File: src/rtl/core_pkg.sv
// Shared types and constants for the core pipeline control blocks.
package core_pkg;

   localparam int REG_ADDR_W = 5;

   typedef enum logic [1:0] {
      FWD_RF  = 2'b00,
      FWD_WB  = 2'b01,
      FWD_MEM = 2'b10
   } fwd_sel_e;

   typedef enum logic [1:0] {
      IDLE = 2'd0,
      BUSY = 2'd1,
      DONE = 2'd2
   } mc_state_e;

endpackage

File: src/rtl/forward_unit.sv
// Two-operand EX-stage forwarding compare; the memory stage has priority over writeback.
module forward_unit
   import core_pkg::*;
#(
   parameter int ADDR_W = REG_ADDR_W
)(
   input  logic [ADDR_W-1:0] rs1,
   input  logic [ADDR_W-1:0] rs2,
   input  logic [ADDR_W-1:0] rd_m,
   input  logic [ADDR_W-1:0] rd_w,
   input  logic              reg_write_m,
   input  logic              reg_write_w,
   output fwd_sel_e          fwd_a,
   output fwd_sel_e          fwd_b
);

   logic mem_ok;
   logic wb_ok;

   // Register x0 is hardwired to zero, so a write to it never produces a forwardable value.
   always_comb begin
      mem_ok = reg_write_m && (rd_m != '0);
      wb_ok  = reg_write_w && (rd_w != '0);
   end

   // Pick the youngest producer for each operand, falling back to the register file.
   always_comb begin
      fwd_a = FWD_RF;
      fwd_b = FWD_RF;
      if (mem_ok && (rd_m == rs1)) begin
         fwd_a = FWD_MEM;
      end else if (wb_ok && (rd_w == rs1)) begin
         fwd_a = FWD_WB;
      end
      if (mem_ok && (rd_m == rs2)) begin
         fwd_b = FWD_MEM;
      end else if (wb_ok && (rd_w == rs2)) begin
         fwd_b = FWD_WB;
      end
   end

endmodule

File: src/rtl/hazard_sched_unit.sv
// Pipeline hazard controller: forwarding selects, load-use stall, branch flush,
// and start/done sequencing of the multi-cycle execute unit.
module hazard_sched_unit #(
   parameter int REG_ADDR_W = core_pkg::REG_ADDR_W,
   parameter int MC_TIMEOUT = 64,
   parameter int CNT_W      = 8
)(
   input  logic                  clk,
   input  logic                  rst,
   input  logic [REG_ADDR_W-1:0] Rs1D,
   input  logic [REG_ADDR_W-1:0] Rs2D,
   input  logic [REG_ADDR_W-1:0] Rs1E,
   input  logic [REG_ADDR_W-1:0] Rs2E,
   input  logic [REG_ADDR_W-1:0] RdE,
   input  logic [REG_ADDR_W-1:0] RdM,
   input  logic [REG_ADDR_W-1:0] RdW,
   input  logic                  RegWriteM,
   input  logic                  RegWriteW,
   input  logic                  ResultSrcE0,
   input  logic                  PCSrcE,
   input  logic                  MultiCycleE,
   input  logic                  McDone,
   output logic [1:0]            ForwardAE,
   output logic [1:0]            ForwardBE,
   output logic                  StallF,
   output logic                  StallD,
   output logic                  StallE,
   output logic                  FlushD,
   output logic                  FlushE,
   output logic                  FlushM,
   output logic                  McStart,
   output logic                  McBusy,
   output logic                  McTimeout
);

   import core_pkg::*;

   localparam logic [CNT_W-1:0] TIMEOUT_LAST = CNT_W'(MC_TIMEOUT - 1);
   localparam logic [CNT_W-1:0] CNT_ONE      = CNT_W'(1);

   mc_state_e        state;
   logic [CNT_W-1:0] busy_cnt;
   logic             timeout_flag;
   logic             lw_stall;
   logic             mc_hold;
   fwd_sel_e         fwd_a;
   fwd_sel_e         fwd_b;

   forward_unit #(
      .ADDR_W(REG_ADDR_W)
   ) u_forward (
      .rs1        (Rs1E),
      .rs2        (Rs2E),
      .rd_m       (RdM),
      .rd_w       (RdW),
      .reg_write_m(RegWriteM),
      .reg_write_w(RegWriteW),
      .fwd_a      (fwd_a),
      .fwd_b      (fwd_b)
   );

   // Forwarding stays live in every cycle, including stalls and reset.
   always_comb begin
      ForwardAE = fwd_a;
      ForwardBE = fwd_b;
   end

   // Hazard terms: a load in EX feeding decode, and the multi-cycle unit owning the front end.
   always_comb begin
      lw_stall = ResultSrcE0 && (RdE != '0) && ((RdE == Rs1D) || (RdE == Rs2D));
      mc_hold  = ((state == IDLE) && MultiCycleE) || (state == BUSY);
   end

   // Stall/flush equations; a pending multi-cycle op masks branch and load-use flushes.
   always_comb begin
      StallF  = 1'b0;
      StallD  = 1'b0;
      StallE  = 1'b0;
      FlushD  = 1'b0;
      FlushE  = 1'b0;
      FlushM  = 1'b0;
      McStart = 1'b0;
      McBusy  = 1'b0;
      if (!rst) begin
         StallF  = lw_stall || mc_hold;
         StallD  = lw_stall || mc_hold;
         StallE  = (state == BUSY);
         FlushD  = PCSrcE && !mc_hold;
         FlushE  = (lw_stall || PCSrcE) && !mc_hold;
         FlushM  = (state == BUSY);
         McStart = (state == IDLE) && MultiCycleE;
         McBusy  = (state == BUSY);
      end
   end

   // Sticky error flag is kept as a register so it survives the retire.
   always_comb begin
      McTimeout = timeout_flag;
   end

   // Multi-cycle sequencer: IDLE launches, BUSY counts until done or timeout, DONE retires for one cycle.
   always_ff @(posedge clk) begin
      if (rst) begin
         state        <= IDLE;
         busy_cnt     <= '0;
         timeout_flag <= 1'b0;
      end else begin
         case (state)
            IDLE: begin
               if (MultiCycleE) begin
                  state    <= BUSY;
                  busy_cnt <= '0;
               end
            end
            BUSY: begin
               if (busy_cnt != '1) begin
                  busy_cnt <= busy_cnt + CNT_ONE;
               end
               if (McDone) begin
                  state <= DONE;
               end else if (busy_cnt == TIMEOUT_LAST) begin
                  timeout_flag <= 1'b1;
                  state        <= DONE;
               end
            end
            DONE: begin
               state <= IDLE;
            end
            default: begin
               state <= IDLE;
            end
         endcase
      end
   end

endmodule
File: config.mk
export PLATFORM = asap7
export DESIGN_NAME = hazard_sched_unit
export DESIGN_NICKNAME = d
export VERILOG_FILES = /design/src/rtl/core_pkg.sv /design/src/rtl/forward_unit.sv /design/src/rtl/hazard_sched_unit.sv
export SDC_FILE = /design/constraint.sdc
export NUM_CORES = 1
export LEC_CHECK = 0
export BUFFER_PORTS_ARGS = -buffer_cell BUFx2_ASAP7_75t_R
export CAP_MARGIN = 20
export CORE_ASPECT_RATIO = 0.9
export CORE_MARGIN = 1
export CORE_UTILIZATION = 35
export CORNER = TC
export CTS_BUF_LIST = BUFx8_ASAP7_75t_R
export DETAILED_ROUTE_END_ITERATION = 10
export GPL_TIMING_DRIVEN = 0
export PLACE_DENSITY = 0.71
export SKIP_LAST_GASP = 1
export SLEW_MARGIN = 30
export SYNTH_ARGS = -nofsm -noshare
export SYNTH_HDL_FRONTEND = slang
export SYNTH_SLANG_ARGS = --single-unit
File: constraint.sdc
# times in ps, capacitances in fF
create_clock -name clk -period 540 [get_ports clk]
set_input_delay 54 -clock clk [delete_from_list [all_inputs] [get_ports clk]]
set_output_delay 54 -clock clk [all_outputs]
set_load 1 [all_outputs]
File: asap7_excerpts/config.mk
# Excerpt of asap7/config.mk
# A value set with ?= is a default, which the design's own settings replace.
export DONT_USE_CELLS          = *x1p*_ASAP7* *xp*_ASAP7*
export DONT_USE_CELLS          += SDF* ICG*
export MIN_ROUTING_LAYER       ?= M2
export MIN_CLK_ROUTING_LAYER   ?= M4
export MAX_ROUTING_LAYER       ?= M7
File: asap7_excerpts/tech.lef
# Excerpt of asap7/lef/asap7_tech_1x_201209.lef
LAYER M1
  TYPE ROUTING ;
  DIRECTION VERTICAL ;
  PITCH 0.036 ;
  WIDTH 0.018 ;
END M1
LAYER M2
  TYPE ROUTING ;
  DIRECTION HORIZONTAL ;
  WIDTH 0.018 ;
  PITCH 0.045 0.036 ;
END M2
LAYER M3
  TYPE ROUTING ;
  DIRECTION VERTICAL ;
  PITCH 0.036 ;
  WIDTH 0.018 ;
END M3
LAYER M4
  TYPE ROUTING ;
  DIRECTION HORIZONTAL ;
  PITCH 0.048 ;
  WIDTH 0.024 ;
END M4
LAYER M5
  TYPE ROUTING ;
  DIRECTION VERTICAL ;
  PITCH 0.048 ;
  WIDTH 0.024 ;
END M5
LAYER M6
  TYPE ROUTING ;
  DIRECTION HORIZONTAL ;
  PITCH 0.064 ;
  WIDTH 0.032 ;
END M6
LAYER M7
  TYPE ROUTING ;
  DIRECTION VERTICAL ;
  PITCH 0.064 ;
  WIDTH 0.032 ;
  TYPE ROUTING ;
  DIRECTION VERTICAL ;
END M7
# Excerpt of asap7/lef/asap7sc7p5t_28_R_1x_220121a.lef
SITE asap7sc7p5t
  CLASS CORE ;
  SIZE 0.054 BY 0.270 ;
END asap7sc7p5t
File: asap7_excerpts/setRC.tcl
# Excerpt of asap7/setRC.tcl
# Resistance in kohm and capacitance in fF, per um of wire. Final timing uses extracted values instead.
set_layer_rc -layer M2 -resistance 4.62311E-02 -capacitance 1.84542E-01
set_layer_rc -layer M3 -resistance 3.63251E-02 -capacitance 1.53955E-01
set_layer_rc -layer M4 -resistance 2.03083E-02 -capacitance 1.89434E-01
set_layer_rc -layer M5 -resistance 1.93005E-02 -capacitance 1.71593E-01
set_layer_rc -layer M6 -resistance 1.18619E-02 -capacitance 1.76146E-01
set_layer_rc -layer M7 -resistance 1.25311E-02 -capacitance 1.47030E-01
set_wire_rc -signal -resistance 3.23151E-02 -capacitance 1.73323E-01
set_wire_rc -clock -resistance 5.13971E-02 -capacitance 1.44549E-01
File: asap7_excerpts/cells.lib
/* Excerpt of the cell library that the flow read, with its values unchanged. Cells: for some kinds
   of gate, the type with the most instances after synthesis. It also covers part of the worst setup
   path after synthesis. Some of that path's arcs have their delay table, in full. Units and nominal
   conditions, the same in each file, are given once. Other cells, attributes and tables are
   omitted. */
/* asap7/lib/NLDM/asap7sc7p5t_AO_RVT_TT_nldm_211120.lib.gz */
library (asap7sc7p5t_AO_RVT_TT_nldm_211120) {
  delay_model : table_lookup;
  capacitive_load_unit (1,ff);
  leakage_power_unit : "1pW";
  time_unit : "1ps";
  voltage_unit : "1V";
  input_threshold_pct_fall : 50;
  input_threshold_pct_rise : 50;
  nom_temperature : 25;
  nom_voltage : 0.7;
  output_threshold_pct_fall : 50;
  output_threshold_pct_rise : 50;
  slew_lower_threshold_pct_fall : 10;
  slew_lower_threshold_pct_rise : 10;
  slew_upper_threshold_pct_fall : 90;
  slew_upper_threshold_pct_rise : 90;
  operating_conditions (PVT_0P7V_25C) {
    process : 1;
    temperature : 25;
    voltage : 0.7;
  }
  cell (AOI21x1_ASAP7_75t_R) {
    area : 0.11664;
    leakage_power () {
      value : 126.959;
    }
    pin (Y) {
      direction : output;
      function : "(!A1 * !B) + (!A2 * !B)";
    }
    pin (A1) {
      direction : input;
      capacitance : 1.11252;
    }
    pin (A2) {
      direction : input;
      capacitance : 0.963289;
    }
    pin (B) {
      direction : input;
      capacitance : 1.13437;
    }
  }
}
/* asap7/lib/NLDM/asap7sc7p5t_SEQ_RVT_TT_nldm_220123.lib */
library (asap7sc7p5t_SEQ_RVT_TT_nldm_220123) {
  lu_table_template (delay_template_7x7) {
    variable_1 : input_net_transition;
    variable_2 : total_output_net_capacitance;
  }
  cell (DFFHQNx1_ASAP7_75t_R) {
    area : 0.2916;
    leakage_power () {
      value : 229.737;
    }
    pin (QN) {
      direction : output;
      function : "IQN";
      timing () {
        related_pin : "CLK";
        timing_sense : non_unate;
        timing_type : rising_edge;
        cell_fall (delay_template_7x7) {
          index_1 ("5, 10, 20, 40, 80, 160, 320");
          index_2 ("0.72, 1.44, 2.88, 5.76, 11.52, 23.04, 46.08");
          values ( \
            "45.3965, 50.6291, 58.9449, 71.3712, 92.0028, 130.155, 205.035", \
            "47.1353, 52.3665, 60.6831, 73.1098, 93.7363, 131.906, 206.78", \
            "50.4067, 55.6394, 63.9543, 76.3841, 97.0178, 135.181, 210.049", \
            "56.0443, 61.2689, 69.5821, 82.014, 102.663, 140.816, 215.688", \
            "63.7522, 69.0054, 77.3232, 89.7627, 110.403, 148.556, 223.446", \
            "74.2208, 79.4393, 87.7537, 100.194, 120.85, 159.017, 233.905", \
            "88.24, 93.4425, 101.744, 114.199, 134.848, 173.039, 247.907" \
          );
        }
      }
    }
    pin (CLK) {
      direction : input;
      capacitance : 0.474736;
    }
    pin (D) {
      direction : input;
      capacitance : 0.558822;
    }
    ff (IQN,IQNN) {
      clocked_on : "CLK";
      next_state : "!D";
    }
  }
}
/* asap7/lib/NLDM/asap7sc7p5t_SIMPLE_RVT_TT_nldm_211120.lib.gz */
library (asap7sc7p5t_SIMPLE_RVT_TT_nldm_211120) {
  lu_table_template (delay_template_7x7_x1) {
    variable_1 : input_net_transition;
    variable_2 : total_output_net_capacitance;
  }
  cell (NAND2x1_ASAP7_75t_R) {
    area : 0.08748;
    leakage_power () {
      value : 91.2355;
    }
    pin (Y) {
      direction : output;
      function : "(!A) + (!B)";
      timing () {
        related_pin : "B";
        timing_sense : negative_unate;
        timing_type : combinational;
        cell_rise (delay_template_7x7_x1) {
          index_1 ("5, 10, 20, 40, 80, 160, 320");
          index_2 ("0.72, 1.44, 2.88, 5.76, 11.52, 23.04, 46.08");
          values ( \
            "8.419, 11.4826, 17.3441, 28.825, 51.5979, 97.0323, 187.847", \
            "10.162, 13.1686, 19.0423, 30.5922, 53.3917, 98.8044, 189.635", \
            "13.3084, 16.7799, 22.6515, 34.1504, 57.0868, 102.469, 193.251", \
            "17.7759, 22.5123, 29.8862, 41.8162, 64.6018, 110.272, 200.694", \
            "24.1527, 30.6965, 40.686, 55.8825, 79.3889, 124.63, 215.237", \
            "33.4962, 42.2914, 56.0224, 77.1194, 108.249, 155.287, 246.146", \
            "47.5216, 58.9688, 78.0247, 106.629, 149.89, 212.137, 307.112" \
          );
        }
      }
    }
    pin (A) {
      direction : input;
      capacitance : 0.990183;
    }
    pin (B) {
      direction : input;
      capacitance : 0.990331;
    }
  }
  cell (XNOR2x2_ASAP7_75t_R) {
    area : 0.16038;
    leakage_power () {
      value : 236.537;
    }
    pin (Y) {
      direction : output;
      function : "(A * B) + (!A * !B)";
    }
    pin (A) {
      direction : input;
      capacitance : 0.972655;
    }
    pin (B) {
      direction : input;
      capacitance : 0.940348;
    }
  }
}
Use of the excerpt's cells after synthesis
Instances and area: XNOR2x2 (number 32, total area 5.132 um^2); DFFHQNx1 (number 11, total area 3.208 um^2); AOI21x1 (number 8, total area 0.933 um^2); NAND2x1 (number 8, total area 0.700 um^2); other types (22) (number 69, total area 6.401 um^2); all cells (number 128, total area 16.373 um^2).

Slew, load and delay along the worst setup path after synthesis
No wires, ideal clock.

Path type: reg-to-reg. Clock arrival at the launching flip-flop: 0.0 ps.

Arcs: DFFHQNx1 (timing arc CLK->QN, edge in and out rise->fall, slew at the input 0.0 ps, fanout 6, load 4.67 fF, arc delay 64.9 ps); OR4x2 (timing arc A->Y, edge in and out fall->fall, slew at the input 46.2 ps, fanout 5, load 4.27 fF, arc delay 59.2 ps); OR5x1 (timing arc D->Y, edge in and out fall->fall, slew at the input 27.6 ps, fanout 6, load 3.73 fF, arc delay 64.5 ps); NAND2x1 (timing arc B->Y, edge in and out fall->rise, slew at the input 37.0 ps, fanout 2, load 0.93 fF, arc delay 18.4 ps); AO32x2 (timing arc B1->Y, edge in and out rise->rise, slew at the input 21.5 ps, fanout 1, load 0.56 fF, arc delay 30.7 ps).

Data arrival time: 237.7 ps. Data required time: 519.7 ps. Setup slack: 282.0 ps.

==> results.yml <==
setup_path:
  slowest_stage: "DFFHQNx1"
  critPathArrivalTime_ps: 266
  worstReg2RegStart: "busy_cnt[0]"
  r2r_slack_ps: 271
  worstPathCellList: "AND3x1 > AO21x1 > OA21x2 > BUFx2 > BUFx2"
  endpoint: "StallF"
  critPathMaxStageDelay_ps: 69
  rr_endpoint: "busy_cnt[0]"
  cp_data_required_time_ps: 486
  cp_common_cell: "BUFx2"
  endpoint_kind: "output port"
  worstSetupStartpoint: "state[1]"
  crit_fanout: 7
  start_kind: "flop"
  rr_worst_depth: 4
  crit_type: "reg -> out"
final_layout:
  fillers: 253
  antennaDiodeCount: 0
  mostFrequentLayoutCell: "BUFx2"
  final_cell_area_um2: 22.2
  drive_above_1_share: 0.624
  layout_common_cells: "BUFx2 (59), XNOR2x2 (32), DFFHQNx1 (11)"
  nets: 230
  multi_input_area_um2: 12.4
  area_growth_pct: 35.8
  seq_area_um2: 3.21
grt:
  grt_pass1_vias: 1424
  grtUsageTotal: 0.0575
  grt_pass1_wl_um: 580
  grt_max_degree: 11
  overflow: 0
placed_design:
  dp_worst_setup_slack_ps: 256
  dpl_cell_area_um2: 21.7
  gp_congestion: 0.525
  dp_hpwl_um: 299
  port_buffers: 54
synthesis:
  synth_top_area_share: 0.313
  ys_seq_elements: 11
  synthCells: 128
  synth_area_um2: 16.4
  synthTopCellsByArea: "XNOR2x2 (31%), DFFHQNx1 (20%), AOI21x1 (5.7%)"
  yosys_warnings: 1
  synth.largest_area_cell: "XNOR2x2"
  seq_area_frac_synth: 0.196
  syn_nets: 171
  syn_avg_cell_area_um2: 0.128
  ys_types: 26
power:
  swShare: 0.250
  power_density_mw_per_mm2: 3720
  p_sw_uw: 20.7
  power_frac_seq: 0.314
  clkPwrFrac: 0.345
  cellLeakagePower_nw: 19.0
  power.internal_uw: 62.0
  comb_power_share: 0.342
  peakVddDrop_uv: 1240
floorplanning:
  die_x_um: 9.21
  die_h_um: 8.49
  core-area_um2: 44.6
  row_count: 23
  io_pins: 56
  start_util: 0.367
  die-area_um2: 78.2
clock_tree:
  postCtsSetupRepairBufs: 0
  hold_buffers: 0
  clock_sinks: 11
  cts-buffers-inserted: 3
  clock_path_buffers: 2
  insertion_delay_ps: 43
  cts_tree: "built"
  cts.clk_slew.worst_paths_ps: 12
  htreeDepth: 1
  root_buffer: "BUFx8"
  cts_resized: 0
route:
  m3_length_um: 147
  dr.pass1.iters: 3
  wire_per_inst_um: 1.45
  ant_nets: 0
  dr_wl_m4_um: 43
  dr_total_vias: 1305
  drt_iter0_markers: 8
  routed_wl_um: 337
  vias_per_cell: 5.63
  top_layer: "M5"
  wl_m2_um: 117
  route.detailed.drc: 0
status:
  outcome: "finished clean"
timing:
  report.final.slew_viol_count: 0
  min_period_ps: 320
  finalSetupViolations: 0
  finalHoldViolations: 0
  worst_pin_slew_ps: 58.8
  slew_headroom: 0.816
  fin_tns_setup_ps: 0
  fmax_mhz: 3130
  period_share: 0.592
  setup_slack_ps: 220
  rsz0062_at_grt: "false"
  fin_skew_ps: 1.70
hold_path:
  min_path_type: "in -> reg"
run:
  maxCapViolations: 0
-- cell type report --
| type | count | area share |
|---|---|---|
| repair buffers | 54 | 0.177 |
| inverters | 8 | 0.0157 |
| flip-flops and latches | 11 | 0.144 |
| multi-input cells | 103 | 0.556 |
| plain buffers | 6 | 0.0203 |
| clock inverters | 1 | 0.00262 |
| well taps | 46 | 0.0603 |
| clock buffers | 3 | 0.0236 |
-- power by group through the flow --
stage	combinational, mW	sequential, mW	clock (mW)
2_1_floorplan	0.0183	0.0265	0
3_3_place_gp	0.0283	0.0266	0
3_5_place_dp	0.0283	0.0266	0
4_1_cts	0.0284	0.0259	0.0291
5_1_grt	0.0296	0.0260	0.0303
6_report	0.0283	0.0260	0.0285
-- flip-flops by register name (all words and copies together), names as in the netlist --
signal	count
state	2
busy_cnt	8
McTimeout	1
-- critical path: cells and delay by family, from the launching register on --
| family | cells | cell delay (ps) |
|---|---|---|
| AO/OA/AOI/OAI | 2 | 76 |
| flip-flops | 1 | 69 |
| AND/OR/NAND/NOR | 1 | 42 |
| buffers and inverters | 2 | 35 |
-- worst min path at each step --
stage	end	slack, ps	start	depth (start not counted)
floorplan	McTimeout	52	McTimeout	1
global placement	McTimeout	54	McTimeout	1
detailed placement	McTimeout	55	McTimeout	1
CTS	busy_cnt[1]	33	rst	2
global route	busy_cnt[1]	35	rst	2
finish	busy_cnt[1]	33	rst	2
-- Yosys cell counts (all sizes together) --
cell and number:
AND2 6, AND3 3, AND4 3, AND5 4
AO21 6, AO32 2, AOI21 8, BUF 6
DFFHQN 11, INV 8, NAND2 8, NOR2 5
NOR3 1, OA21 5, OA211 2, OAI21 1
OR2 3, OR3 5, OR4 5, OR5 2
XNOR2 32, XOR2 2
-- through the flow --
step	cells	hold WS, ps	power (mW)	utilization
2_1_floorplan	128	51.9	0.0448	-
3_3_place_gp	228	53.7	0.0549	0.485
3_5_place_dp	228	54.5	0.0549	0.485
4_1_cts	232	33.4	0.0834	0.499
5_1_grt	232	35.0	0.0859	0.499
6_report	232	33.5	0.0827	0.499
-- kinds of logic after synthesis --
kind of cell	Yosys count	synth area share
AND/OR/NAND/NOR	45	0.265
XOR/XNOR	34	0.333
AO/OA/AOI/OAI	24	0.157
buffers and inverters	14	0.0490
flip-flops	11	0.196
-- layer usage --
metal / global-route usage / vias up
M1: - / 558
M2: 0.102 / 640
M3: 0.109 / 78
M4: 0.0401 / 29
M5: 0.0333 / 0
M6: 0 / 0
M7: 0 / -
Note: power is estimated with default switching activity, not from simulation.
